$ cat src/rtl/dtc_class_vote_if.sv
// Handshake bundle between the classifier cores, the vote stage and its consumer.
// The prediction side uses in_valid/in_ready; the result side uses out_valid/out_ready.
// The master modport belongs to the upstream/downstream environment, the slave modport to the vote stage.
interface dtc_class_vote_if #(
  parameter int CNT_W = 5
);
  logic             in_valid;
  logic             in_ready;
  logic [2:0]       in_class;
  logic             out_valid;
  logic             out_ready;
  logic [2:0]       out_class;
  logic [CNT_W-1:0] out_count;
  logic             out_tie;

  modport master (
    output in_valid, in_class, out_ready,
    input  in_ready, out_valid, out_class, out_count, out_tie
  );

  modport slave (
    input  in_valid, in_class, out_ready,
    output in_ready, out_valid, out_class, out_count, out_tie
  );
endinterface

$ cat src/rtl/dtc_class_vote.sv
// Majority vote over a window of WINDOW class predictions (8 classes, lowest index wins ties).
// Latency: result valid 8 edges after the edge accepting the last sample (transition + 8-class scan).
// Backpressure: in_ready low during scan and while the result waits for out_ready; nothing is dropped.
module dtc_class_vote #(
  parameter int WINDOW = 16,
  parameter int CNT_W  = $clog2(WINDOW + 1)
) (
  input logic             clk,
  input logic             rst,
  dtc_class_vote_if.slave bus
);

  typedef enum logic [1:0] {ACCUM, REDUCE, HOLD} state_t;

  localparam logic [CNT_W-1:0] ONE  = CNT_W'(1);
  localparam logic [CNT_W-1:0] LAST = CNT_W'(WINDOW);

  state_t           state;
  logic [CNT_W-1:0] cnt [8];
  logic [CNT_W-1:0] sample_cnt;
  logic [2:0]       idx;
  logic [CNT_W-1:0] max_q;
  logic [2:0]       win_q;
  logic             tie_q;

  logic [CNT_W-1:0] scan_max;
  logic [2:0]       scan_win;
  logic             scan_tie;

  logic             out_valid_q;
  logic [2:0]       out_class_q;
  logic [CNT_W-1:0] out_count_q;
  logic             out_tie_q;

  logic             accept;

  // Ready is gated by reset so upstream never sees ready while state is being cleared.
  assign bus.in_ready  = (state == ACCUM) & ~rst;
  assign accept        = bus.in_valid & bus.in_ready;

  assign bus.out_valid = out_valid_q;
  assign bus.out_class = out_class_q;
  assign bus.out_count = out_count_q;
  assign bus.out_tie   = out_tie_q;

  // Next running max/winner/tie after examining class idx; index 0 seeds the scan.
  always_comb begin
    scan_max = max_q;
    scan_win = win_q;
    scan_tie = tie_q;
    if (idx == 3'd0) begin
      scan_max = cnt[0];
      scan_win = 3'd0;
      scan_tie = 1'b0;
    end else if (cnt[idx] > max_q) begin
      scan_max = cnt[idx];
      scan_win = idx;
      scan_tie = 1'b0;
    end else if (cnt[idx] == max_q) begin
      scan_tie = 1'b1;
    end
  end

  // Accumulate histogram, scan it one class per cycle, then hold the registered result.
  always_ff @(posedge clk or posedge rst) begin
    if (rst) begin
      state       <= ACCUM;
      for (int i = 0; i < 8; i++) cnt[i] <= '0;
      sample_cnt  <= '0;
      idx         <= 3'd0;
      max_q       <= '0;
      win_q       <= 3'd0;
      tie_q       <= 1'b0;
      out_valid_q <= 1'b0;
      out_class_q <= 3'd0;
      out_count_q <= '0;
      out_tie_q   <= 1'b0;
    end else begin
      case (state)
        ACCUM: begin
          if (accept) begin
            cnt[bus.in_class] <= cnt[bus.in_class] + ONE;
            sample_cnt        <= sample_cnt + ONE;
            if (sample_cnt + ONE == LAST) begin
              state <= REDUCE;
              idx   <= 3'd0;
            end
          end
        end
        REDUCE: begin
          max_q <= scan_max;
          win_q <= scan_win;
          tie_q <= scan_tie;
          idx   <= idx + 3'd1;
          if (idx == 3'd7) begin
            state       <= HOLD;
            out_valid_q <= 1'b1;
            out_class_q <= scan_win;
            out_count_q <= scan_max;
            out_tie_q   <= scan_tie;
          end
        end
        HOLD: begin
          if (bus.out_ready) begin
            for (int i = 0; i < 8; i++) cnt[i] <= '0;
            sample_cnt  <= '0;
            out_valid_q <= 1'b0;
            state       <= ACCUM;
          end
        end
        default: state <= ACCUM;
      endcase
    end
  end

endmodule
$ cat src/flat_wrapper.sv
// flat-port wrapper written by rule: the top's interface ports become plain ports
module dtc_class_vote_flat 
#(
  parameter int WINDOW = 16,
  parameter int CNT_W  = $clog2(WINDOW + 1)
)
  (clk, rst, bus_in_valid, bus_in_class, bus_out_ready, bus_in_ready, bus_out_valid, bus_out_class, bus_out_count, bus_out_tie);
  dtc_class_vote_if #(.CNT_W(CNT_W)) bus_i ();
  input logic clk;
  input logic rst;
  input wire logic [$bits(bus_i.in_valid)-1:0] bus_in_valid;
  input wire logic [$bits(bus_i.in_class)-1:0] bus_in_class;
  input wire logic [$bits(bus_i.out_ready)-1:0] bus_out_ready;
  output wire logic [$bits(bus_i.in_ready)-1:0] bus_in_ready;
  output wire logic [$bits(bus_i.out_valid)-1:0] bus_out_valid;
  output wire logic [$bits(bus_i.out_class)-1:0] bus_out_class;
  output wire logic [$bits(bus_i.out_count)-1:0] bus_out_count;
  output wire logic [$bits(bus_i.out_tie)-1:0] bus_out_tie;
  assign bus_i.in_valid = bus_in_valid;
  assign bus_i.in_class = bus_in_class;
  assign bus_i.out_ready = bus_out_ready;
  assign bus_in_ready = bus_i.in_ready;
  assign bus_out_valid = bus_i.out_valid;
  assign bus_out_class = bus_i.out_class;
  assign bus_out_count = bus_i.out_count;
  assign bus_out_tie = bus_i.out_tie;
  dtc_class_vote #(.WINDOW(WINDOW), .CNT_W(CNT_W)) u_core (.clk(clk), .rst(rst), .bus(bus_i));
endmodule
$ cat config.mk
export PLATFORM = ihp-sg13g2
export DESIGN_NAME = dtc_class_vote_flat
export DESIGN_NICKNAME = d
export VERILOG_FILES = /design/src/rtl/dtc_class_vote_if.sv /design/src/rtl/dtc_class_vote.sv /design/src/flat_wrapper.sv
export SDC_FILE = /design/constraint.sdc
export NUM_CORES = 1
export LEC_CHECK = 0
export BUFFER_PORTS_ARGS = -buffer_cell sg13g2_buf_2
export CORE_MARGIN = 22
export CORE_UTILIZATION = 38
export CTS_CLUSTER_DIAMETER = 60
export DETAILED_ROUTE_END_ITERATION = 16
export PLACE_DENSITY = 0.61
export SYNTH_ARGS = -nofsm -noshare
export SYNTH_HDL_FRONTEND = slang
export SYNTH_SLANG_ARGS = --single-unit
$ cat constraint.sdc
create_clock -name clk -period 2.7 [get_ports clk]
set_clock_uncertainty 0.1 [all_clocks]
set_input_delay 0.405 -clock clk [delete_from_list [all_inputs] [get_ports clk]]
set_output_delay 0.405 -clock clk [all_outputs]
set_load 0.02 [all_outputs]
==> flow_metrics.tcl, run 1 <==
set metrics [dict create \
    antenna_cells_inserted 0 \
    dieArea_sq_um 32200 \
    detailed_place_hpwl_um 10200 \
    yosysUniqueCellTypes 33 \
    worstHoldPathType "in2reg" \
    critical_path.max_fanout 7 \
    comb_power_share 0.304 \
    core-area_sq_um 17900 \
    final_net_count 467 \
    final_common_cell "o21ai_1" \
    final_min_period_over_clock_period 0.873 \
    postLayoutCellArea_sq_um 7510 \
    grt-ovfl-total 0 \
    floorplan.die.width_um 180 \
    port_buffers 17 \
    hold_violations 0 \
    synth_top_cells_by_area "dfrbpq_1 48%, o21ai_1 10%, mux2_1 7.5%" \
    power.switching_fraction 0.285 \
    post_route_minimum_period_ns 2.36 \
    tritoncts "done" \
    clockBufferDepth 2 \
    detail_route.vias_per_cell 6.76 \
    synth_area_leader_cell "dfrbpq_1" \
    layout.cells.most_common_list "78 x o21ai_1, 69 x dfrbpq_1, 67 x nand2_1" \
    tritoncts.num_buffers 17 \
    num_tap_cells 0 \
    yosys_register_bits 69 \
    avgRoutedWirePerCell_um 28.1 \
    die_y_um 180 \
    grt_start_max_net_pins 17 \
    drv_cap 0 \
    synth_warnings 1 \
    worst_skew_pair.late_latency_ns 0.33 \
    clock_sinks 69 \
    via_count_of_the_first_global_routing_pass 3200 \
    netlist_area_sq_um 6980 \
    number_of_max_fanout_violations_in_the_final_report 1 \
    ctsResizeCount 0 \
    initial_antenna_violation_count 0 \
    worstMarginPinSlew_ns 0.479 \
    placed_cells 441 \
    intPower_mw 2.87 \
    total_leakage_power_nw 688 \
    failed_checks "max-fanout violations" \
    maxSlewHeadroom 0.809 \
    placement.cell_area_sq_um 7060 \
    avgSynthCellArea_sq_um 16.7 \
    syn-instance-count 419 \
    final_setup_vio_count 0 \
    cp-start-kind "flop" \
    area_growth_pct 7.62 \
    power.share.clock 0.187 \
    report.final.slew_viol_count 0 \
    power_mw 4.02 \
    rows 35 \
    switchingPower_mw 1.14 \
    final_ant_viol_nets 0 \
    total_routing_resource_utilization_after_global_routing 0.0577 \
    detail_route.drc_violations 0 \
    clk_transition_reported_paths_ns 0.03 \
    final.setup.tns_ns 0 \
    first_iter_violations 192 \
    post_cts.repair.setup_buffers 0 \
    share_of_post_route_cells_with_drive_strength_above_1 0.0853 \
    fraction_of_the_yosys_area_taken_by_sequential_cells 0.484 \
    pwr-share-seq 0.509 \
    stdcell_count 469 \
    worst-endpoint-arrival_ns 2.45 \
    power.density_cell_area_nw_per_um2 535 \
    clk_tree_root_cell "buf_4" \
    status "finished with violations" \
    critPathCaptureType "flop" \
    grt_setup_unrepaired "false" \
    worst-endpoint-required_ns 2.79 \
    grt_pass1_wl_um 20800 \
    yosysTopAreaCellShare 0.484 \
    postSynthNetCount 426 \
    vias 3172 \
    worstSetupPathType "reg2reg" \
    max_clock_freq_mhz 424 \
    io_pins 18 \
    place_congestion 0.470 \
    peakVddDrop_mv 5.00 \
    initial_core_util 0.390 \
    first_pass_iters 4 \
    wirelength_um 13200 \
    postCtsHoldBufs 0 \
    dominantRegCellSynth "dfrbpq_1" \
    htreeDepth 4 \
    final_util 0.419 \
]
==> Yosys cell counts, types with 2 or more instances <==
library cell and n:
inv_2 2, o21ai_1 78, a22oi_1 19, nand3b_1 5, nor3_1 4, nor2b_1 9, a21o_1 10, buf_8 2
nor2_1 19, buf_2 4, inv_1 19, buf_4 5, nand4_1 3, a21oi_1 4, xnor2_1 3, nand2_1 67
nor4_1 3, xor2_1 2, dfrbpq_1 69, buf_1 10, a221oi_1 7, mux2_1 29, mux4_1 4, nand2b_1 14
and3_1 4, and2_1 11, nand3_1 7
==> area by class of cell <==
cell class	count	area, sq um
clock inverter	11	59.9
inverter	21	118
multi-input combinational	307	3210
timing repair buffer	44	354
sequential	69	3380
clock buffer	17	392
fill	1093	10400
==> metal layers <==
layer | GRT usage | wire [um]
Metal5 | 0 | 44
Metal4 | 0.00172 | 541
Metal3 | 0.0971 | 6020
Metal2 | 0.136 | 6550
==> through the flow <==
stage / setup slack, ns / hold WS (ns)
3_5_place_dp: 0.377 / 0.182
6_report: 0.344 / 0.145
3_3_place_gp: 0.420 / 0.171
2_1_floorplan: 0.783 / 0.168
5_1_grt: 0.130 / 0.137
4_1_cts: 0.357 / 0.135
==> cell families (layout without fill, tap and decap cells) <==
group / count (synthesis) / count (layout) / synth area share
AO/OA/AOI/OAI: 118 / 118 / 0.169
XOR/XNOR: 5 / 5 / 0.0104
buffers and inverters: 43 / 93 / 0.0562
flip-flops: 69 / 69 / 0.484
multiplexers: 33 / 33 / 0.0973
AND/OR/NAND/NOR: 151 / 151 / 0.183
==> state kept, by name, summed over array words and instances, names as in the netlist <==
name and count:
u_core.bus.out_class 3, u_core.bus.out_count 5, u_core.bus.out_tie 1, u_core.bus.out_valid 1, u_core.cnt 40, u_core.idx 3, u_core.max_q 5, u_core.sample_cnt 5
u_core.state 2, u_core.tie_q 1, u_core.win_q 3
==> final timing paths <==
kind                                          from                   end  slack [ns]  cells past startpoint
worst max-delay path                 u_core.idx[1]       u_core.max_q[3]        0.34                     10
worst max register to register       u_core.idx[1]       u_core.max_q[3]        0.34                     10
min in group asynchronous                      rst  u_core.sample_cnt[4]        0.32                      2
max in group asynchronous                      rst        u_core.cnt[31]        1.54                      5
worst min-delay path                 bus_out_ready       u_core.state[1]        0.14                      2
worst min register to register  u_core.bus.out_tie    u_core.bus.out_tie        0.19                      2
==> power by group through the flow <==
stage                     clock network [mW]  logic [mW]  registers [mW]
after floorplan                            0        1.05            2.00
after global placement                     0        1.20            2.06
after detailed placement                   0        1.22            2.06
after CTS                              0.767        1.23            2.05
after global routing                   0.808        1.35            2.07
final                                  0.753        1.22            2.04
==> worst max-delay path, cell delays in order, from the launching register on <==
cell      delay [ns]
dfrbpq_1        0.24
buf_1           0.23
mux2_1          0.17
o21ai_1         0.07
a221oi_1        0.43
o21ai_1         0.18
a221oi_1        0.24
nor2_1          0.19
buf_1           0.17
o21ai_1         0.11
a22oi_1         0.07
Note: power is estimated with default switching activity, not from simulation.
==> run 2, diff against run 1 <==
CORE_ASPECT_RATIO = 0.9   (was default)
clock period = 3 ns   (was 2.7 ns; I/O delays follow)
==> run 2 against run 1 <==
Compared with the run above: combinational power decreased by 11%; final cell count did not move; first-iteration DRC count shrank 3.6%; sequential power decreased by 9%; sequential share of layout area is 2.0 points lower; critical endpoint is now u_core.win_q[0]; clock-buffer cell count unchanged; power up 1.6%; critical path depth unchanged; critical path type unchanged; worst hold slack improved by 0.040 ns; cell area is 4.7% higher; via count grew 1.5%; the run still ends with max-fanout violations unresolved.
==> flow_metrics.tcl, run 2 (synthesis gave the netlist of run 1 again) <==
set metrics [dict create \
    status "finished with violations" \
    failed_checks "max-fanout violations" \
    vias 3218 \
    first_pass_iters 4 \
    share_of_post_route_cells_with_drive_strength_above_1 0.0810 \
    critPathCaptureType "flop" \
    drv_cap 0 \
    grt-ovfl-total 0 \
    detail_route.vias_per_cell 6.86 \
    cp-start-kind "flop" \
    grt_pass1_wl_um 21200 \
    fillerInstances 1072 \
    largest_register "u_core.cnt" \
    worst_skew_pair.late_latency_ns 0.30 \
    drt-metal2-wl_um 6600 \
    maxSlewHeadroom 0.817 \
    seq_area_sq_um 3380 \
    initial_core_util 0.392 \
    worstMarginPinSlew_ns 0.460 \
    multi_input_area_sq_um 3210 \
    tritoncts "done" \
    placement.cell_area_sq_um 7050 \
    grt_start_max_net_pins 17 \
    metal3_length_um 6350 \
    layout.cells.most_common_list "78 x o21ai_1, 69 x dfrbpq_1, 67 x nand2_1" \
    grt_setup_unrepaired "false" \
    clockBufferDepth 2 \
    worstSetupPathType "reg2reg" \
    metal4RoutedLength_um 359 \
    total_routing_resource_utilization_after_global_routing 0.0589 \
    final_net_count 467 \
    htreeDepth 4 \
    worstHoldPathType "reg2reg" \
    clk_tree_root_cell "buf_8" \
    avgRoutedWirePerCell_um 28.4 \
    die_y_um 173 \
    cp_num_buf_inv 2 \
    io_pins 18 \
    final_ant_viol_nets 0 \
    total_leakage_power_nw 667 \
    crit_path_max_incr_delay_ns 0.39 \
    worst-endpoint-arrival_ns 2.50 \
    post_cts.repair.setup_buffers 0 \
    antenna_cells_inserted 0 \
    rows 33 \
    regToRegSetupSlack_ns 0.57 \
    port_buffers 17 \
    initial_antenna_violation_count 0 \
    report.final.slew_viol_count 0 \
    num_tap_cells 0 \
    critical_path.max_fanout 8 \
    max_clock_freq_mhz 412 \
    largest_register_ff_count 40 \
    post_route_minimum_period_ns 2.43 \
    final_common_cell "o21ai_1" \
    postCtsHoldBufs 0 \
    final_setup_vio_count 0 \
    clock_sinks 69 \
    dieArea_sq_um 32200 \
    sequence_of_cells_on_the_critical_path "buf_1 > mux2_1 > o21ai_1 > a221oi_1 > o21ai_1 > a221oi_1 > nor2_1 > buf_1 > a21o_1 > a21o_1" \
    detailed_place_hpwl_um 10200 \
    detail_route.drc_violations 0 \
    via_count_of_the_first_global_routing_pass 3286 \
    place_congestion 0.533 \
    slowest_cell_on_the_critical_path "a221oi_1" \
    worst_path_dominant_cell_family "compound AO/OA/AOI/OAI gates" \
    ctsResizeCount 0 \
    final.setup.tns_ns 0 \
    clk_transition_reported_paths_ns 0.03 \
    area_growth_pct 12.7 \
    hold_violations 0 \
    final_min_period_over_clock_period 0.810 \
    tritoncts.num_buffers 17 \
    worst-endpoint-required_ns 3.07 \
    first_iter_violations 185 \
    number_of_max_fanout_violations_in_the_final_report 1 \
    floorplan.die.width_um 187 \
    wirelength_um 13300 \
    core-area_sq_um 17800 \
    power.density_cell_area_nw_per_um2 519 \
    peakVddDrop_mv 11.4 \
    postLayoutCellArea_sq_um 7860 \
]
run 2: changes by cell type in the layout (fill, tap and decap cells not counted):
cell | before | now
buf_8 | 16 | 1
buf_4 | 1 | 0
buf_1 | 25 | 27
buf_16 | 0 | 16
buf_2 | 19 | 17
run 2: power by group:
| group | switching, mW | internal, mW | total (mW) |
|---|---|---|---|
| logic | 0.584 | 0.505 | 1.09 |
| registers | 0.186 | 1.67 | 1.86 |
| clock network | 0.328 | 0.807 | 1.14 |
| total | 1.10 | 2.98 | 4.08 |
run 2: per-stage QoR:
stage | util | worst slack, ns | instances | hold WS [ns] | total power [mW]
2_1_floorplan | - | 1.04 | 419 | 0.168 | 2.74
3_3_place_gp | 0.397 | 0.743 | 441 | 0.173 | 2.93
3_5_place_dp | 0.397 | 0.613 | 441 | 0.180 | 2.95
4_1_cts | 0.442 | 0.607 | 469 | 0.189 | 4.10
5_1_grt | 0.442 | 0.423 | 469 | 0.202 | 4.29
6_report | 0.442 | 0.570 | 469 | 0.185 | 4.08
run 2: layer usage:
metal | vias up | part of all wire | global-route usage
Metal5 | - | 0 | 0
Metal2 | 1522 | 0.50 | 0.137
Metal1 | 1614 | - | -
Metal3 | 82 | 0.48 | 0.102
Metal4 | 0 | 0.027 | 0.000428
run 2: worst register-to-register path, delay by kind of cell (launching register included):
| kind | cells | stage delay (ns) |
|---|---|---|
| muxes | 1 | 0.15 |
| and+or+nand+nor | 1 | 0.17 |
| DFF | 1 | 0.29 |
| buffers and inverters | 2 | 0.41 |
| AOI/OAI and AO/OA | 6 | 1.21 |
run 2: final cells by class:
| cell class | count | area share |
|---|---|---|
| Multi-Input combinational cell | 307 | 0.408 |
| Sequential cell | 69 | 0.430 |
| Timing Repair Buffer | 44 | 0.0445 |
| Clock inverter | 11 | 0.00761 |
| Inverter | 21 | 0.0150 |
| Clock buffer | 17 | 0.0953 |
run 2: worst paths after layout:
| check | start | endpoint | cells past startpoint |
|---|---|---|---|
| max in group asynchronous | rst | u_core.cnt[27] | 5 |
| worst min register to register | u_core.bus.out_tie | u_core.bus.out_tie | 2 |
| worst min-delay path | u_core.bus.out_tie | u_core.bus.out_tie | 2 |
| worst max register to register | u_core.idx[1] | u_core.win_q[0] | 10 |
| worst max-delay path | u_core.idx[1] | u_core.win_q[0] | 10 |
| min in group asynchronous | rst | u_core.sample_cnt[4] | 2 |
